The PDK used here is IHP SG13G2 with a modified .lib file: the timing, capacitance and power values were changed, while the .lef, .gds and wire RC files are unchanged. All results below are for the modified .lib, and differ from what the original PDK gives.

==> src/rtl/mem_arbiter.sv <==
// Two-requester arbiter/sequencer for the shared single-port byte memory.
// Define MEM_ARB_ROUND_ROBIN_EN for round-robin ties; default is fixed priority to requester 0.
module mem_arbiter #(
  parameter int AW = 13,
  parameter int DW = 8
) (
  input  logic            clk,
  input  logic            rst,
  input  logic            req0,
  input  logic            we0,
  input  logic            len0,
  input  logic [AW-1:0]   addr0,
  input  logic [2*DW-1:0] wdata0,
  input  logic            req1,
  input  logic            we1,
  input  logic            len1,
  input  logic [AW-1:0]   addr1,
  input  logic [2*DW-1:0] wdata1,
  output logic            gnt0,
  output logic            gnt1,
  output logic            done0,
  output logic            done1,
  output logic [2*DW-1:0] rdata0,
  output logic [2*DW-1:0] rdata1,
  output logic [AW-1:0]   mem_addr,
  output logic [DW-1:0]   mem_wdata,
  output logic            mem_we,
  input  logic [DW-1:0]   mem_rdata
);

  typedef enum logic [1:0] {
    IDLE,
    BEAT0,
    BEAT1,
    DONE
  } state_t;

  state_t state;

  logic            owner;
  logic            curWe;
  logic            curLen;
  logic [AW-1:0]   curAddr;
  logic [2*DW-1:0] curWdata;
  logic [DW-1:0]   loByte;

  logic            anyReq;
  logic            pick;
  logic            arbNow;
  logic            finishNow;
  logic            selWe;
  logic            selLen;
  logic [AW-1:0]   selAddr;
  logic [2*DW-1:0] selWdata;
  logic [2*DW-1:0] word;

  assign anyReq = req0 | req1;
  assign arbNow = (state == IDLE) || (state == DONE);
  assign finishNow = (state == BEAT1) ||
                     ((state == BEAT0) && !curLen);

`ifdef MEM_ARB_ROUND_ROBIN_EN
  // lastGnt remembers the most recent winner; a tie goes to the other one
  logic lastGnt;

  assign pick = req1 & (~req0 | ~lastGnt);

  always_ff @(posedge clk) begin
    if (rst) begin
      lastGnt <= 1'b1;
    end else if (arbNow && anyReq) begin
      lastGnt <= pick;
    end
  end
`else
  assign pick = req1 & ~req0;
`endif

  assign selWe    = pick ? we1    : we0;
  assign selLen   = pick ? len1   : len0;
  assign selAddr  = pick ? addr1  : addr0;
  assign selWdata = pick ? wdata1 : wdata0;

  // Memory read data is combinational on the registered address
  assign word = (state == BEAT1) ?
                {mem_rdata, loByte} :
                {{DW{1'b0}}, mem_rdata};

  always_ff @(posedge clk) begin
    if (rst) begin
      state     <= IDLE;
      owner     <= 1'b0;
      curWe     <= 1'b0;
      curLen    <= 1'b0;
      curAddr   <= '0;
      curWdata  <= '0;
      loByte    <= '0;
      gnt0      <= 1'b0;
      gnt1      <= 1'b0;
      mem_addr  <= '0;
      mem_wdata <= '0;
      mem_we    <= 1'b0;
    end else begin
      gnt0 <= 1'b0;
      gnt1 <= 1'b0;
      unique case (state)
        IDLE, DONE: begin
          if (anyReq) begin
            state     <= BEAT0;
            owner     <= pick;
            curWe     <= selWe;
            curLen    <= selLen;
            curAddr   <= selAddr;
            curWdata  <= selWdata;
            gnt0      <= ~pick;
            gnt1      <= pick;
            mem_addr  <= selAddr;
            mem_wdata <= selWdata[DW-1:0];
            mem_we    <= selWe;
          end else begin
            state     <= IDLE;
            mem_addr  <= '0;
            mem_wdata <= '0;
            mem_we    <= 1'b0;
          end
        end
        BEAT0: begin
          if (!curWe) begin
            loByte <= mem_rdata;
          end
          if (curLen) begin
            state     <= BEAT1;
            mem_addr  <= curAddr + AW'(1);
            mem_wdata <= curWdata[2*DW-1:DW];
            mem_we    <= curWe;
          end else begin
            state     <= DONE;
            mem_addr  <= '0;
            mem_wdata <= '0;
            mem_we    <= 1'b0;
          end
        end
        BEAT1: begin
          state     <= DONE;
          mem_addr  <= '0;
          mem_wdata <= '0;
          mem_we    <= 1'b0;
        end
      endcase
    end
  end

  always_ff @(posedge clk) begin
    if (rst) begin
      done0  <= 1'b0;
      done1  <= 1'b0;
      rdata0 <= '0;
      rdata1 <= '0;
    end else begin
      done0 <= finishNow & ~owner;
      done1 <= finishNow & owner;
      if (finishNow && !curWe) begin
        if (owner) begin
          rdata1 <= word;
        end else begin
          rdata0 <= word;
        end
      end
    end
  end

endmodule

==> config.mk <==
export PLATFORM = ihp-sg13g2
export DESIGN_NAME = mem_arbiter
export DESIGN_NICKNAME = d
export VERILOG_FILES = /design/src/rtl/mem_arbiter.sv
export SDC_FILE = /design/constraint.sdc
export NUM_CORES = 1
export LEC_CHECK = 0
export BUFFER_PORTS_ARGS = -buffer_cell sg13g2_buf_4
export CAP_MARGIN = 10
export CORE_MARGIN = 20
export CORE_UTILIZATION = 49
export CTS_BUF_LIST = sg13g2_buf_16
export CTS_CLUSTER_SIZE = 6
export DETAILED_ROUTE_END_ITERATION = 12
export GPL_TIMING_DRIVEN = 0
export LIB_FILES = /design/modified/sg13g2_stdcell_typ_1p20V_25C.lib
export PLACE_DENSITY = 0.78
export SETUP_SLACK_MARGIN = 0.02
export SKIP_LAST_GASP = 1
export SLEW_MARGIN = 10
export SYNTH_ARGS = -nofsm -noshare
export SYNTH_HDL_FRONTEND = slang
export SYNTH_SLANG_ARGS = --single-unit
export TNS_END_PERCENT = 50
==> constraint.sdc <==
create_clock -name clk -period 1.35 [get_ports clk]
set_clock_uncertainty 0.1 [all_clocks]
set_input_delay 0.0675 -clock clk [delete_from_list [all_inputs] [get_ports clk]]
set_output_delay 0.0675 -clock clk [all_outputs]
set_load 0.01 [all_outputs]
==> ihp-sg13g2_excerpts/config.mk <==
# From ihp-sg13g2/config.mk (excerpt)
# The design's config.mk overrides what is set with ?=.
export DONT_USE_CELLS += \
sg13g2_lgcp_1 \
sg13g2_sighold \
sg13g2_slgcp_1 \
sg13g2_dfrbp_2
export IO_PLACER_V ?= Metal2
export IO_PLACER_H ?= Metal3
export MIN_ROUTING_LAYER    ?= Metal2
export MAX_ROUTING_LAYER    ?= Metal5
==> ihp-sg13g2_excerpts/tech.lef <==
# From ihp-sg13g2/lef/sg13g2_tech.lef (excerpt)
LAYER Metal2
  TYPE ROUTING ;
  DIRECTION VERTICAL ;
  PITCH 0.48 ;
  WIDTH 0.20 ;
END Metal2
LAYER Metal3
  TYPE ROUTING ;
  DIRECTION HORIZONTAL ;
  PITCH 0.42 ;
  WIDTH 0.20 ;
END Metal3
LAYER Metal4
  TYPE ROUTING ;
  DIRECTION VERTICAL ;
  PITCH 0.48 ;
  WIDTH 0.20 ;
END Metal4
LAYER Metal5
  TYPE ROUTING ;
  DIRECTION HORIZONTAL ;
  PITCH 0.42 ;
  WIDTH 0.20 ;
END Metal5
# From ihp-sg13g2/lef/sg13g2_stdcell.lef (excerpt)
SITE CoreSite
  CLASS CORE ;
  SIZE 0.48 BY 3.78 ;
END CoreSite
==> ihp-sg13g2_excerpts/setRC.tcl <==
# From ihp-sg13g2/setRC.tcl (excerpt)
# Resistance in kohm and capacitance in pF, per um of wire. Final timing uses extracted values instead.
set_layer_rc -layer Metal2 -resistance 2.53519E-03 -capacitance 1.69121E-04
set_layer_rc -layer Metal3 -resistance 1.54329E-03 -capacitance 1.82832E-04
set_layer_rc -layer Metal4 -resistance 6.31424E-04 -capacitance 1.66454E-04
set_layer_rc -layer Metal5 -resistance 6.84051E-04 -capacitance 8.57431E-05
set_wire_rc -signal -resistance 2.07259E-03 -capacitance 1.73072E-04
set_wire_rc -clock -resistance 2.48603E-03 -capacitance 1.44812E-04
==> ihp-sg13g2_excerpts/modified/cells.lib <==
/* modified .lib (not the original values) */
/* An excerpt, not the whole library; the values are the modified ones that the flow read. It holds,
   for a selection of cell families, the type with the most total area after synthesis of the first
   run. It also covers part of the worst setup path after synthesis of the first run. Some of that
   path's arcs have their delay table, with only the index points near the path's slews and loads.
   Where several tables fit an arc's edges, the slowest sets its delay; tables that set no delay on
   this path are left out. The other tables are samples, cut to their first index points. Everything
   else is left out. */
/* /design/modified/sg13g2_stdcell_typ_1p20V_25C.lib (modified) */
library (sg13g2_stdcell_typ_1p20V_25C) {
  delay_model : table_lookup;
  capacitive_load_unit (1,pf);
  leakage_power_unit : "1pW";
  time_unit : "1ns";
  voltage_unit : "1V";
  input_threshold_pct_fall : 50;
  input_threshold_pct_rise : 50;
  nom_voltage : 1.2;
  output_threshold_pct_fall : 50;
  output_threshold_pct_rise : 50;
  slew_lower_threshold_pct_fall : 20;
  slew_lower_threshold_pct_rise : 20;
  slew_upper_threshold_pct_fall : 80;
  slew_upper_threshold_pct_rise : 80;
  power_lut_template (POWER_7x7ds1) {
    variable_1 : input_transition_time;
    variable_2 : total_output_net_capacitance;
  }
  lu_table_template (TIMING_DELAY_7x7ds1) {
    variable_1 : input_net_transition;
    variable_2 : total_output_net_capacitance;
  }
  power_lut_template (passive_POWER_7x1ds1) {
    variable_1 : input_transition_time;
  }
  cell (sg13g2_a21oi_1) {
    area : 9.072;
    cell_leakage_power : 320.536;
    pin (Y) {
      direction : "output";
      function : "!((A1*A2)+B1)";
      max_capacitance : 0.3;
      timing () {
        related_pin : "A1";
        timing_sense : negative_unate;
        timing_type : combinational;
        cell_rise (TIMING_DELAY_7x7ds1) {
          index_1 ("0.0186, 0.0966");
          index_2 ("0.001, 0.0234");
          values ( \
            "0.0473793, 0.18049", \
            "0.0733743, 0.213274" \
          );
        }
      }
      internal_power () {
        related_pin : "B1";
        rise_power (POWER_7x7ds1) {
          index_1 ("0.0186, 0.0966");
          index_2 ("0.001, 0.0234");
          values ( \
            "0.00196225, 0.00235377", \
            "0.00191024, 0.00213601" \
          );
        }
      }
    }
    pin (A1) {
      direction : "input";
      capacitance : 0.00256183;
    }
    pin (A2) {
      direction : "input";
      capacitance : 0.00259207;
    }
    pin (B1) {
      direction : "input";
      capacitance : 0.00244655;
    }
  }
  cell (sg13g2_and3_1) {
    area : 12.7008;
    cell_leakage_power : 214.127;
    pin (X) {
      direction : "output";
      function : "(A*B*C)";
      max_capacitance : 0.3;
      timing () {
        related_pin : "A";
        timing_sense : positive_unate;
        timing_type : combinational;
        cell_rise (TIMING_DELAY_7x7ds1) {
          index_1 ("0.0186, 0.0966");
          index_2 ("0.001, 0.0234, 0.039");
          values ( \
            "0.118669, 0.218471, 0.276502", \
            "0.160644, 0.26112, 0.319531" \
          );
        }
      }
    }
    pin (A) {
      direction : "input";
      capacitance : 0.00243429;
    }
    pin (B) {
      direction : "input";
      capacitance : 0.00241383;
    }
    pin (C) {
      direction : "input";
      capacitance : 0.00242158;
    }
  }
  cell (sg13g2_buf_8) {
    area : 23.5872;
    cell_leakage_power : 1634.75;
    pin (X) {
      direction : "output";
      function : "A";
      max_capacitance : 2.4;
      timing () {
        related_pin : "A";
        timing_sense : positive_unate;
        timing_type : combinational;
        cell_fall (TIMING_DELAY_7x7ds1) {
          index_1 ("0.0186, 0.0966, 0.174, 0.3294");
          index_2 ("0.001, 0.1872, 0.312");
          values ( \
            "0.0882571, 0.180018, 0.230023", \
            "0.140277, 0.233731, 0.283821", \
            "0.174912, 0.271396, 0.321506", \
            "0.224944, 0.328271, 0.378465" \
          );
        }
      }
    }
    pin (A) {
      direction : "input";
      capacitance : 0.00796618;
    }
  }
  cell (sg13g2_dfrbpq_1) {
    area : 48.9888;
    cell_leakage_power : 1015.93;
    pin (Q) {
      direction : "output";
      function : "IQ";
      max_capacitance : 0.3;
      timing () {
        related_pin : "CLK";
        timing_sense : non_unate;
        timing_type : rising_edge;
        cell_rise (TIMING_DELAY_7x7ds1) {
          index_1 ("0.0186, 0.0966");
          index_2 ("0.001, 0.0234, 0.039");
          values ( \
            "0.146933, 0.208263, 0.24898", \
            "0.18225, 0.24412, 0.284946" \
          );
        }
      }
    }
    pin (CLK) {
      direction : "input";
      capacitance : 0.0026035;
      internal_power () {
        rise_power (passive_POWER_7x1ds1) {
          index_1 ("0.0186, 0.0966");
          values ( \
            "0.00905838, 0.00874161" \
          );
        }
      }
    }
    pin (D) {
      direction : "input";
      capacitance : 0.00133444;
    }
    pin (RESET_B) {
      direction : "input";
      capacitance : 0.00478146;
    }
    ff (IQ,IQN) {
      clear : "RESET_B'";
      clocked_on : "CLK";
      next_state : "D";
    }
  }
  cell (sg13g2_inv_1) {
    area : 5.4432;
    cell_leakage_power : 90.7246;
    pin (Y) {
      direction : "output";
      function : "!(A)";
      max_capacitance : 0.3;
      timing () {
        related_pin : "A";
        timing_sense : negative_unate;
        timing_type : combinational;
        cell_rise (TIMING_DELAY_7x7ds1) {
          index_1 ("0.0186, 0.0966");
          index_2 ("0.001, 0.0234");
          values ( \
            "0.0269398, 0.111215", \
            "0.0521818, 0.166866" \
          );
        }
      }
    }
    pin (A) {
      direction : "input";
      capacitance : 0.00326889;
    }
  }
  cell (sg13g2_mux2_1) {
    area : 18.144;
    cell_leakage_power : 325.167;
    pin (X) {
      direction : "output";
      function : "(!S*A0)+(S*A1)";
      max_capacitance : 0.3;
      timing () {
        related_pin : "S";
        timing_sense : negative_unate;
        timing_type : combinational;
        when : "(A0 * !A1)";
        cell_fall (TIMING_DELAY_7x7ds1) {
          index_1 ("0.0966, 0.174");
          index_2 ("0.001, 0.0234");
          values ( \
            "0.252828, 0.349856", \
            "0.284101, 0.380955" \
          );
        }
      }
      internal_power () {
        related_pin : "S";
        rise_power (POWER_7x7ds1) {
          index_1 ("0.0186, 0.0966");
          index_2 ("0.001, 0.0234");
          values ( \
            "0.00717065, 0.00747132", \
            "0.00709849, 0.00738392" \
          );
        }
      }
    }
    pin (A0) {
      direction : "input";
      capacitance : 0.00269713;
    }
    pin (A1) {
      direction : "input";
      capacitance : 0.00279807;
    }
    pin (S) {
      direction : "input";
      capacitance : 0.0048988;
    }
  }
  cell (sg13g2_nand2_1) {
    area : 7.2576;
    cell_leakage_power : 164.929;
    pin (Y) {
      direction : "output";
      function : "!(A*B)";
      max_capacitance : 0.3;
    }
    pin (A) {
      direction : "input";
      capacitance : 0.00294365;
    }
    pin (B) {
      direction : "input";
      capacitance : 0.00303768;
    }
  }
  cell (sg13g2_nand4_1) {
    area : 10.8864;
    pin (Y) {
      direction : "output";
      function : "!(A*B*C*D)";
      max_capacitance : 0.3;
      timing () {
        related_pin : "B";
        timing_sense : negative_unate;
        timing_type : combinational;
        cell_fall (TIMING_DELAY_7x7ds1) {
          index_1 ("0.0186, 0.0966");
          index_2 ("0.001, 0.0234");
          values ( \
            "0.0904535, 0.316481", \
            "0.123323, 0.357156" \
          );
        }
      }
    }
    pin (A) {
      direction : "input";
      capacitance : 0.00292845;
    }
    pin (B) {
      direction : "input";
      capacitance : 0.00307055;
    }
    pin (C) {
      direction : "input";
      capacitance : 0.00308965;
    }
    pin (D) {
      direction : "input";
      capacitance : 0.00305933;
    }
  }
  cell (sg13g2_nor3_1) {
    area : 9.072;
    cell_leakage_power : 165.446;
    pin (Y) {
      direction : "output";
      function : "!(A+B+C)";
      max_capacitance : 0.3;
    }
    pin (A) {
      direction : "input";
      capacitance : 0.00289054;
    }
    pin (B) {
      direction : "input";
      capacitance : 0.00290137;
    }
    pin (C) {
      direction : "input";
      capacitance : 0.00278281;
    }
  }
  cell (sg13g2_nor4_2) {
    area : 21.7728;
    pin (Y) {
      direction : "output";
      function : "!(A+B+C+D)";
      max_capacitance : 0.6;
      timing () {
        related_pin : "B";
        timing_sense : negative_unate;
        timing_type : combinational;
        cell_rise (TIMING_DELAY_7x7ds1) {
          index_1 ("0.0186, 0.0966, 0.174");
          index_2 ("0.001, 0.0468");
          values ( \
            "0.115978, 0.415518", \
            "0.143631, 0.44462", \
            "0.16163, 0.467765" \
          );
        }
      }
    }
    pin (A) {
      direction : "input";
      capacitance : 0.00552852;
    }
    pin (B) {
      direction : "input";
      capacitance : 0.00548847;
    }
    pin (C) {
      direction : "input";
      capacitance : 0.00544518;
    }
    pin (D) {
      direction : "input";
      capacitance : 0.00531261;
    }
  }
  cell (sg13g2_o21ai_1) {
    area : 9.072;
    cell_leakage_power : 225.419;
    pin (Y) {
      direction : "output";
      function : "!((A1+A2)*B1)";
      max_capacitance : 0.3;
      timing () {
        related_pin : "B1";
        timing_sense : negative_unate;
        timing_type : combinational;
        when : "(!A1 * A2)";
        cell_rise (TIMING_DELAY_7x7ds1) {
          index_1 ("0.0186, 0.0966");
          index_2 ("0.001, 0.0234");
          values ( \
            "0.0269976, 0.106979", \
            "0.0514918, 0.151674" \
          );
        }
      }
    }
    pin (A1) {
      direction : "input";
      capacitance : 0.00377614;
    }
    pin (A2) {
      direction : "input";
      capacitance : 0.00374147;
    }
    pin (B1) {
      direction : "input";
      capacitance : 0.00359479;
    }
  }
  cell (sg13g2_or3_1) {
    area : 12.7008;
    cell_leakage_power : 247.504;
    pin (X) {
      direction : "output";
      function : "(A+B+C)";
      max_capacitance : 0.3;
      timing () {
        related_pin : "A";
        timing_sense : positive_unate;
        timing_type : combinational;
        cell_rise (TIMING_DELAY_7x7ds1) {
          index_1 ("0.0186, 0.0966");
          index_2 ("0.001, 0.0234");
          values ( \
            "0.0658475, 0.134841", \
            "0.107551, 0.176947" \
          );
        }
      }
    }
    pin (A) {
      direction : "input";
      capacitance : 0.00262017;
    }
    pin (B) {
      direction : "input";
      capacitance : 0.00255291;
    }
    pin (C) {
      direction : "input";
      capacitance : 0.00242711;
    }
  }
  cell (sg13g2_tiehi) {
    area : 7.2576;
    cell_leakage_power : 98.7124;
    pin (L_HI) {
      direction : "output";
      function : "1";
    }
  }
  cell (sg13g2_xnor2_1) {
    area : 14.5152;
    cell_leakage_power : 278.517;
    pin (Y) {
      direction : "output";
      function : "!(A^B)";
      max_capacitance : 0.3;
      timing () {
        related_pin : "A";
        timing_sense : non_unate;
        timing_type : combinational;
        cell_rise (TIMING_DELAY_7x7ds1) {
          index_1 ("0.0186, 0.0966");
          index_2 ("0.001, 0.0234, 0.039");
          values ( \
            "0.0603797, 0.206921, 0.306745", \
            "0.090951, 0.242627, 0.342856" \
          );
        }
      }
    }
    pin (A) {
      direction : "input";
      capacitance : 0.00449743;
    }
    pin (B) {
      direction : "input";
      capacitance : 0.00407065;
    }
  }
}
(results with the modified .lib)
[The excerpt's cells in the synthesized netlist of the first run]
Instances and area
  dfrbpq_1: count 92, area 4507.0 um^2
  a21oi_1: count 71, area 644.1 um^2
  mux2_1: count 34, area 616.9 um^2
  nand2_1: count 79, area 573.4 um^2
  buf_8: count 24, area 566.1 um^2
  nor3_1: count 46, area 417.3 um^2
  o21ai_1: count 24, area 217.7 um^2
  nand4_1: count 9, area 98.0 um^2
  xnor2_1: count 5, area 72.6 um^2
  or3_1: count 3, area 38.1 um^2
  and3_1: count 2, area 25.4 um^2
  inv_1: count 4, area 21.8 um^2
  nor4_2: count 1, area 21.8 um^2
  tiehi: count 1, area 7.3 um^2
  other types (16): count 92, area 861.5 um^2
  all cells: count 487, area 8688.9 um^2

[Slew, load and delay along the worst setup path after synthesis of the first run]
Ideal clock, no wire load.
Launch
  path kind: register -> register
  launch clock arrival: 0.0000 ns
Arc by arc
  dfrbpq_1: arc CLK -> Q, edge in and out rise -> rise, input slew 0.0000 ns, fanout 1, output load 0.0081 pF, cell delay 0.1579 ns
  buf_8: arc A -> X, edge in and out rise -> rise, input slew 0.0417 ns, fanout 6, output load 0.0191 pF, cell delay 0.1039 ns
  nand4_1: arc B -> Y, edge in and out rise -> fall, input slew 0.0338 ns, fanout 1, output load 0.0078 pF, cell delay 0.1663 ns
  buf_8: arc A -> X, edge in and out fall -> fall, input slew 0.1583 ns, fanout 6, output load 0.0213 pF, cell delay 0.1783 ns
  nor4_2: arc B -> Y, edge in and out fall -> rise, input slew 0.0408 ns, fanout 1, output load 0.0049 pF, cell delay 0.1497 ns
  mux2_1: arc S -> X, edge in and out rise -> fall, input slew 0.1441 ns, fanout 1, output load 0.0035 pF, cell delay 0.2828 ns
  o21ai_1: arc B1 -> Y, edge in and out fall -> rise, input slew 0.0559 ns, fanout 1, output load 0.0013 pF, cell delay 0.0400 ns
At the end point
  arrival time: 1.0788 ns
  required time: 1.1293 ns
  setup slack: 0.0504 ns

(results with the modified .lib)
==> results of run 1 <==
==> through the flow <==
| stage | TNS (ps) | power (mW) | utilization [%] |
|---|---|---|---|
| 2_1_floorplan | 0 | 5.695 | - |
| 3_3_place_gp | -78.85 | 6.569 | 65.67 |
| 3_5_place_dp | -33870 | 6.791 | 66.95 |
| 4_1_cts | -32.52 | 9.594 | 76.27 |
| 5_1_grt | -2700 | 10.63 | 79.15 |
| 6_report | -645.1 | 10.21 | 79.15 |
==> worst paths after layout <==
path	endpoint	depth (start not counted)	start	slack, ps
min	mem_wdata[7]$_SDFF_PP0_	4	wdata1[7]	2
min reg2reg	rdata0[0]$_SDFFE_PP0P_	2	rdata0[0]$_SDFFE_PP0P_	190
max	mem_addr[7]$_SDFF_PP0_	6	curAddr[0]$_SDFFE_PP0P_	-80
max reg2reg	mem_addr[7]$_SDFF_PP0_	6	curAddr[0]$_SDFFE_PP0P_	-80
==> power groups by stage <==
stage                     clock network [mW]  registers, mW  logic, mW
after floorplan                            0           4.01       1.68
after global placement                     0           3.97       2.60
after detailed placement                   0           4.00       2.79
after CTS                               2.24           3.99       3.36
after global routing                    2.33           4.07       4.23
final                                   2.22           4.03       3.97
==> flip-flops by register name, summed over array words and instances (netlist names), 2 cells and up <==
signal	count
mem_wdata	8
mem_addr	13
loByte	8
rdata0	16
curWdata	8
curAddr	13
rdata1	16
state	2
==> cells in the final DEF (no fill, tap or decap), drive strengths merged, types with 5 or more instances in the layout <==
cell	count
nor3	46
nor2b	5
tiehi	92
buf	245
o21ai	24
nor2	26
nand3	8
nand2	79
dfrbpq	92
xnor2	5
inv	8
nand4	9
a22oi	8
mux2	35
nand2b	13
a21oi	71
dlygate4sd3	19
==> final cells by class <==
cell class / instances / area [um2] / area share (%)
sequential: 92 / 4514 / 33.38
clock buffer: 17 / 771.1 / 5.702
buffer: 39 / 798.3 / 5.903
inverter: 4 / 25.40 / 0.1878
timing repair buffer: 208 / 3106 / 22.97
clock inverter: 4 / 21.77 / 0.1610
tie: 92 / 667.7 / 4.937
multi-input combinational: 343 / 3620 / 26.76
==> worst min-delay path, cell delays in order <==
cell	delay [ps]
buf_4	80
a22oi_1	70
nand2b_1	100
a21oi_1	50
==> kinds of logic after synthesis <==
| family | count (synthesis) |
|---|---|
| xor+xnor | 8 |
| mux | 35 |
| compound gates | 103 |
| buf+inv | 51 |
| other cells | 1 |
| simple gates | 197 |
| flops | 92 |
==> layer usage <==
metal,up-vias,GRT usage [%],part of all wire [%]
Metal5,-,0,0.12
Metal4,3,0.2396,5.4
Metal3,202,14.07,40
Metal2,2162,26.85,54
Metal1,2281,-,-
==> timing repair <==
item,CTS,global route
setup buffers,14,16
hold buffers,19,0
gates resized for setup,78,56
pin swaps,12,17
cloned,0,0
hold endpoints to repair,31,0
endpoints found under the setup margin,83,84
==> impl_metrics.ini, run 1 <==
[status]
status = finished with violations
violations = max-fanout violations, negative setup slack

[detailed_routing]
vias_per_cell = 5.817
wl_metal4_um = 1264
firstDrtPassIters = 4
drtIter0Drc = 253
wl_metal2_um = 12630
wl_per_cell_um = 29.27
route.vias.total = 4648
antenna_left = 0
dr_wl_metal3_um = 9462
routed_wl_um = 23380
drc_errors = 0

[cts]
htree_levels = 4
clk_path_buf_depth = 2
cts_tree = built
clk_latency_ps = 300
cts_buffers = 17
clk_pin_slew_worst_paths_ps = 40
clock-root-buffer = buf_16
cts_sinks = 92

[yosys]
syn_area_um2 = 8689
synth_cells = 487
ys_ff_latch = 92
post-synth-top-count-cell = dfrbpq_1
synth_top_area_share_pct = 51.87
ys_types = 30
synth_comb_area_leader = simple AND/OR/NAND/NOR gates
synthSimpleGateAreaFrac_pct = 19.25
synthTopCellsByArea = dfrbpq_1, a21oi_1, mux2_1, nand2_1, buf_8
synth_xor_xnor_area_share_pct = 1.336
synth-main-ff-cell = dfrbpq_1
avgSynthCellArea_um2 = 17.84
seq_area_frac_synth_pct = 51.87
yosys.area.top_type = dfrbpq_1
synthTopCellsByCount = dfrbpq_1, nand2_1, a21oi_1
synth-compound-area-share_pct = 10.92
muxShareOfSynthArea_pct = 7.330
synth_warnings = 1

[sta]
drv_fanout = 1
worst_pin_slew_ps = 332.7
whs_ps = 2.159
rsz0062_at_grt = true
setup_ws_ps = -83.25
maxSlewHeadroom_pct = 86.73
setup_viol = 28
hold_violations = 0
slew_violations = 0
period_minus_slack_ps = 1433
timing.final.crit_share_pct = 106.2
fmax_ghz = 0.6977

[die]
dieArea_um2 = 29990
io_pins = 132
initial_core_util_pct = 50.85
fp.dieH_um = 173.2
placementRows = 34
nWellTaps = 0
coreArea_um2 = 17090
die_w_um = 173.2

[setup_path]
cp.buffers_inverters = 2
crit_family = simple AND/OR/NAND/NOR gates
path_common_cell = nand4_1
cp_data_required_time_ps = 1420
startpoint_type = flop
path_cells = buf_8, buf_1, and4_1, nand4_1, nand4_1, nand3_1
slowest_stage = and4_1
end_kind = flop
cp_max_fo = 5
worstSetupPathType = reg -> reg
slowest_delay_ps = 260
arrival_ps = 1500

[min_path]
hold_class = in -> reg

[placement]
portBuffers = 129
gp_congestion = 0.5784
dp_hpwl_um = 16440
place_ws_ps = -628.7
dp_cells = 737
post_dp_cell_area_um2 = 11440

[grt]
gr-usage-all-layers_pct = 9.891
grt_antenna_before_repair = 0
grt_pass1_wl_um = 33300
grt_max_degree = 17
gr-total-overflow = 0
grt_pass1_vias = 4564

[cells_and_area]
nets = 871
postLayoutCellArea_um2 = 13520
drive_gt1_share_pct = 33.29
antenna_cells = 0
fin_cells = 799
fillers = 611
area_growth_pct = 55.65

[power]
power_switching_mw = 2.990
p_seq_share_pct = 39.5
clkPwrFrac_pct = 21.7
power_density_nw_per_um2 = 755.1
switching_share_pct = 29.27
p_int_mw = 7.222
p_leak_nw = 739.0
power_frac_comb_pct = 38.8
peakVddDrop_v = 0.007074

[job]
drv_cap = 0
Note: power is estimated with default switching activity, not from simulation.
==> run 2, diff against run 1 <==
--- a/config.mk
+++ b/config.mk
@@ -7,14 +7,16 @@
 export LEC_CHECK = 0
 export BUFFER_PORTS_ARGS = -buffer_cell sg13g2_buf_4
 export CAP_MARGIN = 10
+export CELL_PAD_IN_SITES_DETAIL_PLACEMENT = 0
+export CELL_PAD_IN_SITES_GLOBAL_PLACEMENT = 1
 export CORE_MARGIN = 20
-export CORE_UTILIZATION = 49
+export CORE_UTILIZATION = 39
 export CTS_BUF_LIST = sg13g2_buf_16
 export CTS_CLUSTER_SIZE = 6
 export DETAILED_ROUTE_END_ITERATION = 12
 export GPL_TIMING_DRIVEN = 0
 export LIB_FILES = /design/modified/sg13g2_stdcell_typ_1p20V_25C.lib
-export PLACE_DENSITY = 0.78
+export PLACE_DENSITY_LB_ADDON = 0.1
 export SETUP_SLACK_MARGIN = 0.02
 export SKIP_LAST_GASP = 1
 export SLEW_MARGIN = 10
(results with the modified .lib)
==> run 2 against run 1 <==
Compared with the run above:
- the run still ends with max-fanout violations, negative setup slack unresolved
- clock power about the same
- die area up 19%
- global-route usage down 1.7 points
- core utilization down 14 points
- hold slack better by 17 ps
- largest power group is now combinational cells
==> impl_metrics.ini, run 2 (synthesis gave the netlist of run 1 again) <==
[sta]
hold_violations = 0
worst_pin_slew_ps = 414.0
setup_viol = 2
maxSlewHeadroom_pct = 83.49
drv_fanout = 1
fmax_ghz = 0.7345
setup_ws_ps = -11.53
slew_violations = 0
rsz0062_at_grt = true
timing.final.crit_share_pct = 100.9
whs_ps = 18.98
period_minus_slack_ps = 1362

[cts]
cts_sinks = 92
cts_tree = built
htree_levels = 4
clock-root-buffer = buf_16
clk_pin_slew_worst_paths_ps = 40
cts_buffers = 17
clk_latency_ps = 320
clk_path_buf_depth = 2

[detailed_routing]
firstDrtPassIters = 4
drc_errors = 0
vias_per_cell = 5.338
drtIter0Drc = 227
route.vias.total = 4276
routed_wl_um = 22100
antenna_left = 0
wl_per_cell_um = 27.59

[cells_and_area]
reg_top3 = rdata0: 16 flops, rdata1: 16 flops
antenna_cells = 0
layout_common_cells = buf_4, tiehi, dfrbpq_1
regArea_um2 = 4514
drive_gt1_share_pct = 38.58
layout_commonest_cell = buf_4
fillers = 1045
area_growth_pct = 59.39
nets = 873
multi_input_area_um2 = 3810

[min_path]
holdCritStartpoint = rst
whs_path_depth = 4
hold_path_end = mem_addr[9]$_SDFF_PP0_
hold_class = in -> reg

[die]
coreArea_um2 = 21370
fp.dieH_um = 189.3
initial_core_util_pct = 40.65
io_pins = 132
placementRows = 38
dieArea_um2 = 35820
die_w_um = 189.3
nWellTaps = 0

[power]
power_density_nw_per_um2 = 741.5
p_total_mw = 10.27
p_int_mw = 7.285
switching_share_pct = 29.04
peakVddDrop_v = 0.01617
clkPwrFrac_pct = 21.6
power_switching_mw = 2.982
p_leak_nw = 1133
p_seq_share_pct = 38.8
power_frac_comb_pct = 39.6

[placement]
dp_hpwl_um = 16820
gp_congestion = 0.5554
portBuffers = 129
place_ws_ps = -612.4

[setup_path]
reg2reg_setup_slack_ps = -10
path_cells = buf_8, nand4_1, buf_8, nor3_1, mux2_1, o21ai_1
cp_max_fo = 7
path_common_cell = buf_8
cp_data_required_time_ps = 1440
worstSetupPathType = reg -> reg
reg2reg_from = curAddr[0]$_SDFFE_PP0P_
startpoint_type = flop
end_kind = flop
slowest_stage = mux2_1
r2r_end = mem_addr[11]$_SDFF_PP0_
arrival_ps = 1450
slowest_delay_ps = 290
worstRegToRegCells = 6

[grt]
grt_pass1_vias = 4660
grt_antenna_before_repair = 0
grt_max_degree = 17
grt_pass1_wl_um = 33000
gr-total-overflow = 0
gr-usage-all-layers_pct = 8.150

[status]
status = finished with violations
violations = max-fanout violations, negative setup slack

[job]
drv_cap = 0
==> run 2: worst max-delay path by stage <==
stage,slack [ps],cells past startpoint,end,start
2_1_floorplan,50,6,mem_addr[12]$_SDFF_PP0_,curAddr[1]$_SDFFE_PP0P_
3_3_place_gp,-80,6,mem_addr[12]$_SDFF_PP0_,curAddr[1]$_SDFFE_PP0P_
3_5_place_dp,-610,10,curAddr[10]$_SDFFE_PP0P_,state[1]$_SDFF_PP0_
4_1_cts,-80,9,curWdata[15]$_SDFFE_PP0P_,state[0]$_SDFF_PP0_
5_1_grt,-70,5,mem_addr[12]$_SDFF_PP0_,curAddr[6]$_SDFFE_PP0P_
6_report,-10,6,mem_addr[11]$_SDFF_PP0_,curAddr[0]$_SDFFE_PP0P_
==> run 2: final cells by class <==
| type | instances | area share, % |
|---|---|---|
| Clock inverter | 4 | 0.1572 |
| Buffer | 44 | 6.328 |
| Timing Repair Buffer | 205 | 22.85 |
| Inverter | 4 | 0.1703 |
| Multi-Input combinational cell | 343 | 27.51 |
| Clock buffer | 17 | 5.568 |
| Sequential cell | 92 | 32.60 |
| Tie cell | 92 | 4.821 |
==> run 2: critical path, delay by kind of cell, from the launching register on <==
| family | cells | cell delay, ps |
|---|---|---|
| buffers and inverters | 2 | 300 |
| multiplexers | 1 | 290 |
| flip-flops | 1 | 180 |
| AND/OR/NAND/NOR | 2 | 340 |
| AO/OA/AOI/OAI | 1 | 50 |
==> run 2: power groups by stage <==
stage | registers, mW | logic, mW | clock network [mW]
2_1_floorplan | 4.01 | 1.68 | 0
3_3_place_gp | 3.98 | 2.67 | 0
3_5_place_dp | 3.99 | 2.82 | 0
4_1_cts | 3.98 | 3.58 | 2.26
5_1_grt | 4.02 | 4.39 | 2.37
6_report | 3.98 | 4.07 | 2.22
==> run 2: metal layers <==
layer / track usage (%) / wire [um] / vias to the layer above
Metal1: - / - / 2289
Metal2: 19.32 / 11430 / 1909
Metal3: 13.86 / 10180 / 76
Metal4: 0 / 468 / 2
Metal5: 0 / 24 / -
==> run 2: metrics by stage <==
stage          utilization, %  setup TNS [ps]  instance area, um2  std cells
6_report                64.80          -12.80               13850        801
5_1_grt                 64.80           -1553               13850        801
4_1_cts                 61.71           -1363               13190        793
3_5_place_dp            53.52          -35150               11440        737
3_3_place_gp            52.50          -566.5               11220        707
2_1_floorplan               -               0                9350        578
==> run 2: timing repair <==
| action | CTS | global route |
|---|---|---|
| gates resized for setup | 84 | 93 |
| hold buffers | 22 | 3 |
| hold endpoints to repair | 32 | 2 |
| pin swaps | 16 | 21 |
| endpoints found under the setup margin | 83 | 87 |
| setup buffers | 16 | 6 |
